===== config.mk =====
export PLATFORM = ihp-sg13g2
export DESIGN_NAME = mul_exec_unit
export DESIGN_NICKNAME = d
export VERILOG_FILES = /design/src/rtl/mul_exec_unit.sv
export SDC_FILE = /design/constraint.sdc
export NUM_CORES = 1
export LEC_CHECK = 0
export BUFFER_PORTS_ARGS = -buffer_cell sg13g2_buf_2
export CELL_PAD_IN_SITES_DETAIL_PLACEMENT = 1
export CELL_PAD_IN_SITES_GLOBAL_PLACEMENT = 2
export CORE_MARGIN = 20
export CORE_UTILIZATION = 25
export DETAILED_ROUTE_END_ITERATION = 10
export GPL_ROUTABILITY_DRIVEN = 0
export PLACE_DENSITY = 0.55
export SLEW_MARGIN = 25
export SYNTH_ARGS = -nofsm -noshare
export SYNTH_HDL_FRONTEND = slang
export SYNTH_SLANG_ARGS = --single-unit

===== constraint.sdc =====
create_clock -name clk -period 3.29 [get_ports clk]
set_input_delay 0.329 -clock clk [delete_from_list [all_inputs] [get_ports clk]]
set_output_delay 0.329 -clock clk [all_outputs]
set_load 0.05 [all_outputs]

===== src/rtl/mul_exec_unit.sv =====
// mul_exec_unit
// Iterative shift-add multiplier for the execute stage. It sits beside the
// single-cycle ALU and covers MUL, UMULH and SMULH. Each operation takes
// exactly N iterations. Control stalls the PC while busy is high.
//
// Ports
//   clk        clock; all state updates on posedge
//   reset      synchronous, active-low reset
//   start      request; accepted only in IDLE or DONE
//   op         00=MUL (low half), 01=UMULH (high, unsigned),
//              10=SMULH (high, signed), 11=treated as MUL
//   a, b       multiplicand / multiplier (ALU operand buses)
//   busy       high while iterating (exactly N cycles)
//   done       one-cycle pulse when result is valid
//   result     selected product half, held until replaced by the next op
//   zero       result == 0 (same meaning as the ALU zero flag)
//   dbg_state  current FSM state (0=IDLE, 1=RUN, 2=DONE)
//
// Handshake: start is sampled on a posedge while state is IDLE or DONE.
// busy rises from that edge and stays high for N cycles. done is high for
// the single cycle that follows. start seen while busy is dropped.

module mul_exec_unit #(
    parameter int N = 64
) (
    input  logic         clk,
    input  logic         reset,
    input  logic         start,
    input  logic [1:0]   op,
    input  logic [N-1:0] a,
    input  logic [N-1:0] b,
    output logic         busy,
    output logic         done,
    output logic [N-1:0] result,
    output logic         zero,
    output logic [1:0]   dbg_state
);

    localparam int CW = $clog2(N);
    localparam logic [CW-1:0]  LAST_CNT = CW'(N - 1);
    localparam logic [N-1:0]   ONE_N    = {{(N-1){1'b0}}, 1'b1};
    localparam logic [2*N-1:0] ONE_2N   = {{(2*N-1){1'b0}}, 1'b1};

    typedef enum logic [1:0] {
        S_IDLE = 2'd0,
        S_RUN  = 2'd1,
        S_DONE = 2'd2
    } state_t;

    state_t         state, state_nxt;
    logic [N-1:0]   mcand, mlier;
    logic [2*N-1:0] prod;
    logic [CW-1:0]  cnt;
    logic [1:0]     op_q;
    logic           neg_q;

    logic           accept, last, high_half, smulh;
    logic [N:0]     sum;
    logic [2*N-1:0] prod_step, prod_fin;
    logic [N-1:0]   res_fin, abs_a, abs_b;

    assign accept = start && (state != S_RUN);
    assign last   = (cnt == LAST_CNT);
    assign smulh  = (op == 2'b10);

    // Magnitudes for SMULH. -2^(N-1) maps to 2^(N-1), which still fits
    // in N unsigned bits, so no special case is needed.
    assign abs_a = a[N-1] ? (~a + ONE_N) : a;
    assign abs_b = b[N-1] ? (~b + ONE_N) : b;

    // One shift-add step: add into the upper half with an N+1-bit carry,
    // then shift {carry, product} right by one.
    always_comb begin
        sum       = {1'b0, prod[2*N-1:N]} + {1'b0, (mlier[0] ? mcand : {N{1'b0}})};
        prod_step = {sum, prod[N-1:1]};
        prod_fin  = neg_q ? (~prod_step + ONE_2N) : prod_step;
        high_half = (op_q == 2'b01) || (op_q == 2'b10);
        res_fin   = high_half ? prod_fin[2*N-1:N] : prod_fin[N-1:0];
    end

    always_comb begin
        state_nxt = state;
        case (state)
            S_IDLE:  if (accept) state_nxt = S_RUN;
            S_RUN:   if (last)   state_nxt = S_DONE;
            S_DONE:  state_nxt = accept ? S_RUN : S_IDLE;
            default: state_nxt = S_IDLE;
        endcase
    end

    always_ff @(posedge clk) begin
        if (!reset) begin
            state  <= S_IDLE;
            mcand  <= '0;
            mlier  <= '0;
            prod   <= '0;
            cnt    <= '0;
            op_q   <= 2'b00;
            neg_q  <= 1'b0;
            result <= '0;
            zero   <= 1'b1;
        end else begin
            state <= state_nxt;
            if (accept) begin
                op_q  <= op;
                mcand <= smulh ? abs_a : a;
                mlier <= smulh ? abs_b : b;
                neg_q <= smulh && (a[N-1] ^ b[N-1]);
                prod  <= '0;
                cnt   <= '0;
            end else if (state == S_RUN) begin
                mlier <= mlier >> 1;
                cnt   <= cnt + 1'b1;
                if (last) begin
                    prod   <= prod_fin;
                    result <= res_fin;
                    zero   <= (res_fin == '0);
                end else begin
                    prod <= prod_step;
                end
            end
        end
    end

    assign busy      = (state == S_RUN);
    assign done      = (state == S_DONE);
    assign dbg_state = state;

endmodule


==> flow_summary.toml, run 1 <==
[power_and_ir_drop]
clkPwrFrac_pct = 33.3
total_power_w = 0.0121
seq_power_share_pct = 47.2
power.switching_fraction_pct = 24.6
ir_drop_mv = 16.4
p_int_w = 0.00912
power.leakage_nw = 10100
p_per_area_mw_per_mm2 = 156
combPwrFrac_pct = 19.5
p_switching_w = 0.00298

[sta]
setup_viol = 50
drv_fanout = 0
relSlewSlack_pct = 75.0
fmax_mhz = 269
fin_skew_ps = 28.6
setup_tns_ps = -10180
finalCritPeriodShare_pct = 113
tightest_slew_ps = 628
rsz0062_at_grt = "true"
fin_ws_ps = -433
drv_slew = 0
hold_viol = 0
min_period_ps = 3720

[cts]
clk_pin_slew_ps = 30
clockBufferDepth = 3
ctsHoldBuffers = 0
cts_sinks = 331
root_buffer = "buf_16"
clock_latency_ps = 330
htreeDepth = 3
cts_buffers = 51
cts_tree = "built"

[cells_and_area]
fin_nets = 6850
antennaDiodeCount = 0
drive_gt1_share_pct = 11.6
areaGrowthSynthToFinish_pct = 25.7

[setup_path]
crit_fanout = 8
cp-end-kind = "flip-flop"
r2r_end = "zero"
r2r_slack_ps = -430
critPathKind = "flip-flop to flip-flop"
critPathLaunchType = "flip-flop"
required_ps = 3470
cp.arrival_ps = 3910
reg2reg_depth = 27
timing.rr.start = "mlier[0]"

[place]
place_hpwl_mm = 181
io_buffers = 201

[floorplan]
start_util_pct = 25.3
die_width_microns = 537
fp.dieH_microns = 537
core_area_sq_mm = 0.244
taps = 0
die-area_sq_mm = 0.289
io_pins = 202
num_rows = 130

[hold_path]
hold_start = "op[1]"
hold_path_depth = 3
hold_path_end = "op_q[1]"
hold_path_class = "input pin to flip-flop"

[global_route]
grt_pass1_wl_mm = 316
antenna_found_initial = 0
grt_overflow = 0
grt_max_degree = 9
grt_pass1_vias = 41000
grt_use_total_pct = 9.41

[route]
wl_metal4_mm = 6.60
wl_metal3_mm = 81.8
drcViolationCount = 0
initialDrtViolationCount = 1981
drt-total-wl_mm = 214
route.vias.total = 39700
ant_nets = 0
vias_per_cell = 5.90
detail_route.wirelength.metal2_mm = 126
detail_route.wl_per_cell_microns = 31.9
drt_first_pass_iters = 5

[synthesis]
ys_seq_elements = 331
synth.cell_area_sq_mm = 0.0618
synth_ff_type = "dfrbpq_1"
yosysTopAreaCell = "dfrbpq_1"
synth_area_leaders = "dfrbpq_1, nand2_1, nor2_1"
synth_top_area_share_pct = 26.2
synth_cells = 5127
avgSynthCellArea_sq_um = 12.1
ys_seq_area_share_pct = 26.2
ys_types = 36
synth-warning-count = 1

[outcome]
violations = "negative setup slack"
status = "finished with violations"

[flow_run]
maxCapViolCount = 0
==> logic make-up after synthesis <==
family          after synthesis  share of synthesized area, %
simple gates               2346                          33.3
compound gates             1192                          19.6
buf+inv                     851                          11.2
xor+xnor                    384                          9.01
flops                       331                          26.2
mux                          22                         0.645
other cells                   1                        0.0117
==> how the worst max path moves through the flow <==
stage              from  endpoint  slack [ps]  depth (start not counted)
2_1_floorplan  prod[65]      zero          -3                         26
6_report       mlier[0]      zero        -430                         27
4_1_cts        mcand[0]      zero        -440                         23
3_5_place_dp   prod[53]      zero        -910                         22
5_1_grt        mcand[0]      zero        -740                         25
3_3_place_gp   prod[53]      zero        -800                         22
==> critical path, cell delays in order, from the launching register on <==
cell,delay [ps]
dfrbpq_2,190
buf_8,80
buf_16,80
buf_16,70
o21ai_1,40
and3_1,150
nor3_2,50
buf_2,100
nor4_2,170
a221oi_1,140
buf_8,120
or4_1,260
a221oi_1,330
buf_8,170
buf_8,70
or2_1,60
a221oi_1,80
buf_2,100
xor2_1,130
nor4_2,180
buf_2,120
nand4_1,150
buf_2,140
nand2_2,40
a22oi_1,80
a221oi_1,200
nand4_1,170
o21ai_1,110
==> cell type report <==
class / count / area, sq um
Sequential cell: 331 / 16200
Clock inverter: 2 / 16.3
Tie cell: 331 / 2400
Timing Repair Buffer: 1932 / 16300
Clock buffer: 57 / 2590
Multi-Input combinational cell: 3944 / 39500
Fill cell: 18900 / 166000
Inverter: 126 / 691
==> timing repair <==
item	in CTS	in global routing
pin swaps	116	160
resized for setup	117	149
cloned	0	0
setup buffers	110	98
setup endpoints to repair	90	78
==> power groups by stage <==
stage	clock network (W)	registers [W]	logic (W)
finish	0.00403	0.00571	0.00236
global route	0.00426	0.00573	0.00263
CTS	0.00408	0.00572	0.00226
detailed placement	0	0.00576	0.00215
global placement	0	0.00576	0.00213
floorplan	0	0.00568	0.00133
==> synthesized netlist by cell type, types with 63 or more instances <==
cell type	n
or2_1	92
nand4_1	74
xor2_1	172
buf_1	524
and2_1	129
a21o_1	67
nand3_1	175
dfrbpq_1	331
buf_4	63
and3_1	70
a22oi_1	161
nor2b_1	142
nand2_1	582
xnor2_1	212
buf_2	118
nor4_1	69
inv_1	126
a221oi_1	137
nand2b_1	69
a21oi_1	382
o21ai_1	444
nor3_1	194
nor2_1	582
==> flip-flops by register name, summed over array words and instances (netlist names) <==
register	count
cnt	6
dbg_state	2
mcand	64
mlier	64
neg_q	1
op_q	2
prod	127
result	64
zero	1
==> metrics by stage <==
stage          util (%)  area (sq um)  hold slack [ps]  worst slack [ps]  cells
2_1_floorplan         -         64200              265             -3.44   5457
3_3_place_gp       29.7         72600              278              -796   6527
3_5_place_dp       29.7         72600              279              -909   6528
4_1_cts            31.3         76500             93.7              -438   6682
5_1_grt            31.8         77700              113              -736   6723
6_report           31.8         77700              203              -433   6723
==> cell usage in the layout, fill, tap and decap left out, types with 4 or more instances in the layout <==
| cell type | instances |
|---|---|
| nand4_1 | 74 |
| xor2_1 | 172 |
| or3_1 | 43 |
| buf_8 | 55 |
| a221oi_1 | 137 |
| dfrbpq_2 | 6 |
| nand2_2 | 33 |
| mux2_1 | 20 |
| or4_1 | 29 |
| nand3_1 | 175 |
| a21oi_2 | 40 |
| nor4_2 | 40 |
| a22oi_1 | 161 |
| or2_1 | 92 |
| and2_1 | 128 |
| nor2_2 | 25 |
| nor3_2 | 25 |
| buf_1 | 1398 |
| nor3_1 | 178 |
| o21ai_1 | 444 |
| dfrbpq_1 | 325 |
| nand2b_1 | 69 |
| buf_2 | 429 |
| buf_16 | 66 |
| and4_2 | 4 |
| nand2_1 | 553 |
| inv_1 | 126 |
| buf_4 | 41 |
| and4_1 | 31 |
| nor2_1 | 559 |
| a21oi_1 | 342 |
| nor4_1 | 48 |
| nor2b_1 | 139 |
| a21o_1 | 65 |
| xnor2_1 | 212 |
| nand3b_1 | 25 |
| tiehi | 331 |
| and3_1 | 68 |
==> routing by layer <==
metal   share of wire, %  vias up  track usage [%]
Metal3                38      706             12.9
Metal5             0.039        -                0
Metal1                 -    20500                -
Metal4               3.1        6            0.324
Metal2                59    18500             25.7
Power figures use the tool's default switching activity.
==> run 2: changes to the inputs <==
--- a/config.mk
+++ b/config.mk
@@ -5,6 +5,7 @@
 export SDC_FILE = /design/constraint.sdc
 export NUM_CORES = 1
 export LEC_CHECK = 0
+export ABC_AREA = 1
 export BUFFER_PORTS_ARGS = -buffer_cell sg13g2_buf_2
 export CELL_PAD_IN_SITES_DETAIL_PLACEMENT = 1
 export CELL_PAD_IN_SITES_GLOBAL_PLACEMENT = 2
@@ -12,7 +13,7 @@
 export CORE_UTILIZATION = 25
 export DETAILED_ROUTE_END_ITERATION = 10
 export GPL_ROUTABILITY_DRIVEN = 0
-export PLACE_DENSITY = 0.55
+export PLACE_DENSITY = 0.56
 export SLEW_MARGIN = 25
 export SYNTH_ARGS = -nofsm -noshare
 export SYNTH_HDL_FRONTEND = slang
==> run 2 against run 1 <==
- the flow still finishes with violations (negative setup slack)
- hold slack improved by 15 ps
- critical endpoint unchanged
- synthesized cell count down 29%
- cell count down 19%
- non-clock buffer count decreased by 296
- wire length fell by 33%
- highest routed layer is now Metal4
- sequential power decreased by 1%
==> flow_summary.toml, run 2 <==
[outcome]
status = "finished with violations"
violations = "negative setup slack"

[place]
place_hpwl_mm = 117
io_buffers = 201
place_area_sq_mm = 0.0566
dp_worst_setup_slack_ps = -1510

[power_and_ir_drop]
p_per_area_mw_per_mm2 = 177
combPwrFrac_pct = 12.2
p_int_w = 0.00867
ir_drop_mv = 7.69
power.switching_fraction_pct = 20.8
power.leakage_nw = 6940
clkPwrFrac_pct = 36.3
p_switching_w = 0.00227
seq_power_share_pct = 51.5

[sta]
hold_viol = 0
min_period_ps = 4200
fin_ws_ps = -914
drv_fanout = 0
drv_slew = 0
finalCritPeriodShare_pct = 128
relSlewSlack_pct = 76.8
fin_skew_ps = 13.9
fmax_mhz = 238
rsz0062_at_grt = "true"
setup_tns_ps = -44160
setup_viol = 106
tightest_slew_ps = 582

[hold_path]
hold_path_class = "input pin to flip-flop"
hold_start = "op[0]"

[route]
initialDrtViolationCount = 914
drt-total-wl_mm = 143
wl_metal4_mm = 1.17
drt_first_pass_iters = 5
detail_route.wl_per_cell_microns = 26.4
drcViolationCount = 0
route.vias.total = 28200
vias_per_cell = 5.21
ant_nets = 0
detail_route.wirelength.metal2_mm = 77.5
wl_metal3_mm = 64.3

[synthesis]
synth.cell_area_sq_mm = 0.0447
ys_types = 36
yosysTopAreaCell = "dfrbpq_1"
synth_mux_area_share_pct = 0.0406
yosys.area_share.simple_pct = 26.8
synth_comb_area_leader = "simple AND/OR/NAND/NOR gates"
synth-warning-count = 1
ys_seq_area_share_pct = 36.3
synthTopCellsByCount = "a21oi_1, nand2_1, inv_1"
ys_seq_elements = 331
yosysMostFrequentCell = "a21oi_1"
synth_ff_type = "dfrbpq_1"
avgSynthCellArea_sq_um = 12.3
synthXorXnorAreaFrac_pct = 5.03
synth_top_area_share_pct = 36.3
synth_cells = 3645
synth_compound_area_share_pct = 21.8
synth_area_leaders = "dfrbpq_1, a21oi_1, nand2_1"

[cts]
cts_sinks = 331
ctsHoldBuffers = 0
htreeDepth = 3
clk_pin_slew_ps = 30
root_buffer = "buf_16"
clockBufferDepth = 3
cts_buffers = 51
clock_latency_ps = 300
cts_tree = "built"

[cells_and_area]
largest_register = "prod"
design_area_sq_mm = 0.0619
layout_common_cells = "buf_1, inv_1, a21oi_1"
antennaDiodeCount = 0
areaGrowthSynthToFinish_pct = 38.4
largest_reg_flops = 127
layout_commonest_cell = "buf_1"
postLayoutCoreUtil_pct = 34.9
fin_nets = 5549
drive_gt1_share_pct = 12.7

[setup_path]
max_stage_delay_ps = 170
cp-end-kind = "flip-flop"
critPathTopFamily = "simple AND/OR/NAND/NOR gates"
cp.arrival_ps = 4380
cp-startpoint = "prod[1]"
slowest_stage = "dfrbpq_1"
required_ps = 3460
path_buf_inv = 10
timing.rr.start = "prod[1]"
crit_fanout = 4
critPathLaunchType = "flip-flop"
critPathKind = "flip-flop to flip-flop"

[global_route]
antenna_found_initial = 1
grt_max_degree = 9
grt_pass1_vias = 30700
grt_use_total_pct = 8.42
grt_pass1_wl_mm = 214
grt_overflow = 0

[floorplan]
die_width_microns = 463
io_pins = 202
core_area_sq_mm = 0.177
die-area_sq_mm = 0.214
num_rows = 111
start_util_pct = 25.2
taps = 0
fp.dieH_microns = 463

[flow_run]
maxCapViolCount = 0
==> run 2: what timing repair did <==
item | in CTS | in global routing
resized for setup | 121 | 177
setup buffers | 83 | 160
setup endpoints to repair | 125 | 145
pin swaps | 48 | 89
==> run 2: metrics by stage <==
step / cells / hold WS (ps) / power (W)
finish: 5421 / 217 / 0.0109
global route: 5421 / 152 / 0.0114
CTS: 5326 / 145 / 0.0110
detailed placement: 5192 / 300 / 0.00689
global placement: 5192 / 298 / 0.00688
floorplan: 3975 / 268 / 0.00630
==> run 2: tightest hold or removal path, cell delays in order <==
cell and delay [ps]:
buf_2 60, inv_1 30, o21ai_1 50
==> run 2: layer usage <==
| layer | track usage, % | share of wire [%] |
|---|---|---|
| Metal2 | 20.0 | 54 |
| Metal5 | 0 | 0 |
| Metal4 | 0.0231 | 0.82 |
| Metal3 | 14.1 | 45 |
==> run 2: cell families after synthesis <==
group,Yosys count
mux,1
buf+inv,715
xor+xnor,155
flops,331
simple gates,1419
other cells,1
compound gates,1023
==> run 2: layout make-up <==
class / count / area (sq um)
multi-input combinational: 2598 / 24900
clock buffer: 58 / 2630
inverter: 467 / 2600
fill: 13700 / 115000
tie: 331 / 2400
sequential: 331 / 16200
timing repair buffer: 1636 / 13100
==> run 2: power by group through the flow <==
stage	sequential, W	combinational [W]	clock, W
2_1_floorplan	0.00567	0.000622	0
3_3_place_gp	0.00569	0.00119	0
4_1_cts	0.00564	0.00126	0.00406
5_1_grt	0.00565	0.00151	0.00422
3_5_place_dp	0.00569	0.00120	0
6_report	0.00564	0.00133	0.00398
==> run 2: final timing paths <==
check | end | slack (ps) | cells after the start
max | zero | -910 | 45
min reg2reg | mlier[63] | 310 | 2
max reg2reg | zero | -910 | 45
min | op_q[0] | 220 | 3
==> run 3: changes to the inputs <==
==> constraint.sdc (replaced) <==
create_clock -name clk -period 3.8 [get_ports clk]
set_input_delay 0.38 -clock clk [delete_from_list [all_inputs] [get_ports clk]]
set_output_delay 0.38 -clock clk [all_outputs]
set_load 0.05 [all_outputs]
==> run 3 against run 2 <==
- the flow still finishes with violations (negative setup slack)
- highest routed layer is now Metal5
- clock skew up 1.7 ps
- critical path depth up 6
- critical path type unchanged
- combinational power is 15% lower
- non-clock buffer count decreased by 198
- largest power group unchanged
- cell count down 3.7%
==> flow_summary.toml, run 3 (synthesis results as in run 2) <==
[outcome]
violations = "negative setup slack"
status = "finished with violations"

[floorplan]
start_util_pct = 25.2
die_width_microns = 463
fp.dieH_microns = 463
core_area_sq_mm = 0.177
num_rows = 111
taps = 0
die-area_sq_mm = 0.214
io_pins = 202

[cells_and_area]
fill_cells = 13700
antennaDiodeCount = 0
design_area_sq_mm = 0.0601
regArea_sq_mm = 0.0162
layout_commonest_cell = "buf_1"
multi_input_area_sq_mm = 0.0248
layout_common_cells = "buf_1, inv_1, a21oi_1"
areaGrowthSynthToFinish_pct = 34.3
largest_reg_flops = 127
largest_register = "prod"
stdcell_count = 5223
fin_nets = 5351
drive_gt1_share_pct = 12.1

[setup_path]
slowest_stage = "dfrbpq_1"
crit_fanout = 2
max_stage_delay_ps = 170
cp.arrival_ps = 4380
cpMostUsedCell = "buf_1"
path_buf_inv = 19
critPathKind = "flip-flop to flip-flop"
required_ps = 3980
critPathTopFamily = "simple AND/OR/NAND/NOR gates"
critPathLaunchType = "flip-flop"
cp-end-kind = "flip-flop"

[sta]
fin_skew_ps = 15.5
drv_fanout = 0
fmax_mhz = 238
finalCritPeriodShare_pct = 111
drv_slew = 0
tightest_slew_ps = 616
fin_ws_ps = -404
setup_viol = 48
min_period_ps = 4200
rsz0062_at_grt = "true"
setup_tns_ps = -7990
relSlewSlack_pct = 75.4
hold_viol = 0

[place]
place_inst = 4992
place_hpwl_mm = 115
io_buffers = 201
place_area_sq_mm = 0.0550
dp_worst_setup_slack_ps = -1050

[power_and_ir_drop]
total_power_w = 0.00946
ir_drop_mv = 9.59
p_per_area_mw_per_mm2 = 157
power.leakage_nw = 7070

[cts]
clockBufferDepth = 3
root_buffer = "buf_16"
clk_pin_slew_ps = 30
ctsHoldBuffers = 0
cts_sinks = 331
cts_tree = "built"
clock_latency_ps = 300
htreeDepth = 3
cts_buffers = 51

[global_route]
grt_use_total_pct = 8.36
antenna_found_initial = 1
grt_pass1_wl_mm = 212
grt_overflow = 0
grt_max_degree = 9
grt_pass1_vias = 30000

[route]
route.vias.total = 27600
drt-total-wl_mm = 141
ant_nets = 0
initialDrtViolationCount = 949
drt_first_pass_iters = 4
detail_route.wl_per_cell_microns = 26.9
vias_per_cell = 5.28
drcViolationCount = 0

[flow_run]
maxCapViolCount = 0

[hold_path]
hold_path_class = "input pin to flip-flop"
run 3: changes by cell type in the layout (fill, tap and decap cells not counted), moves of 4 or more:
cell	delta
a21oi_1	+20
a21oi_2	-20
buf_1	-164
buf_2	-21
buf_8	-12
nor2b_1	-4
nor2b_2	+4
run 3: layer usage:
metal | vias to the layer above | track usage (%) | routed length (microns)
Metal5 | - | 0 | 14
Metal4 | 2 | 0.0443 | 887
Metal3 | 123 | 14.1 | 63900
Metal2 | 12300 | 19.9 | 75800
Metal1 | 15200 | - | -
run 3: final timing paths:
| path | startpoint | end | slack, ps | cells past startpoint |
|---|---|---|---|---|
| min | op[0] | op_q[0] | 280 | 3 |
| max reg2reg | prod[1] | zero | -400 | 51 |
| min reg2reg | op_q[0] | op_q[0] | 300 | 2 |
| max | prod[1] | zero | -400 | 51 |
run 3: report_power, final:
part | total [W] | switching [W] | internal (W)
logic | 0.00113 | 0.000710 | 0.000424
clock network | 0.00344 | 0.00121 | 0.00222
registers | 0.00489 | 0.0000390 | 0.00485
run 3: area by class of cell:
cell class	count	area share, %
multi-input cells	2598	41.3
flip-flops and latches	331	27.0
repair buffers	1438	19.1
clock buffers	58	4.38
inverters	467	4.30
tie cells	331	4.00
run 3: stage by stage:
stage	util, %	hold WS [ps]
detailed placement	31.0	293
global route	33.9	215
finish	33.9	277
global placement	31.0	294
floorplan	-	268
CTS	33.3	198
run 3: worst register-to-register path: cells and delay by family (launching register included):
family                 cells  stage delay, ps
buffers and inverters     19            1140
AND/OR/NAND/NOR           28            2240
XOR/XNOR                   1             160
flip-flops                 1             170
AO/OA/AOI/OAI              3             360
run 3: timing repair:
action | 4_1_cts | 5_1_grt
setup endpoints to repair | 80 | 100
setup buffers | 149 | 125
cloned | 0 | 0
resized for setup | 110 | 164
pin swaps | 52 | 94
hold endpoints to repair | 0 | 0
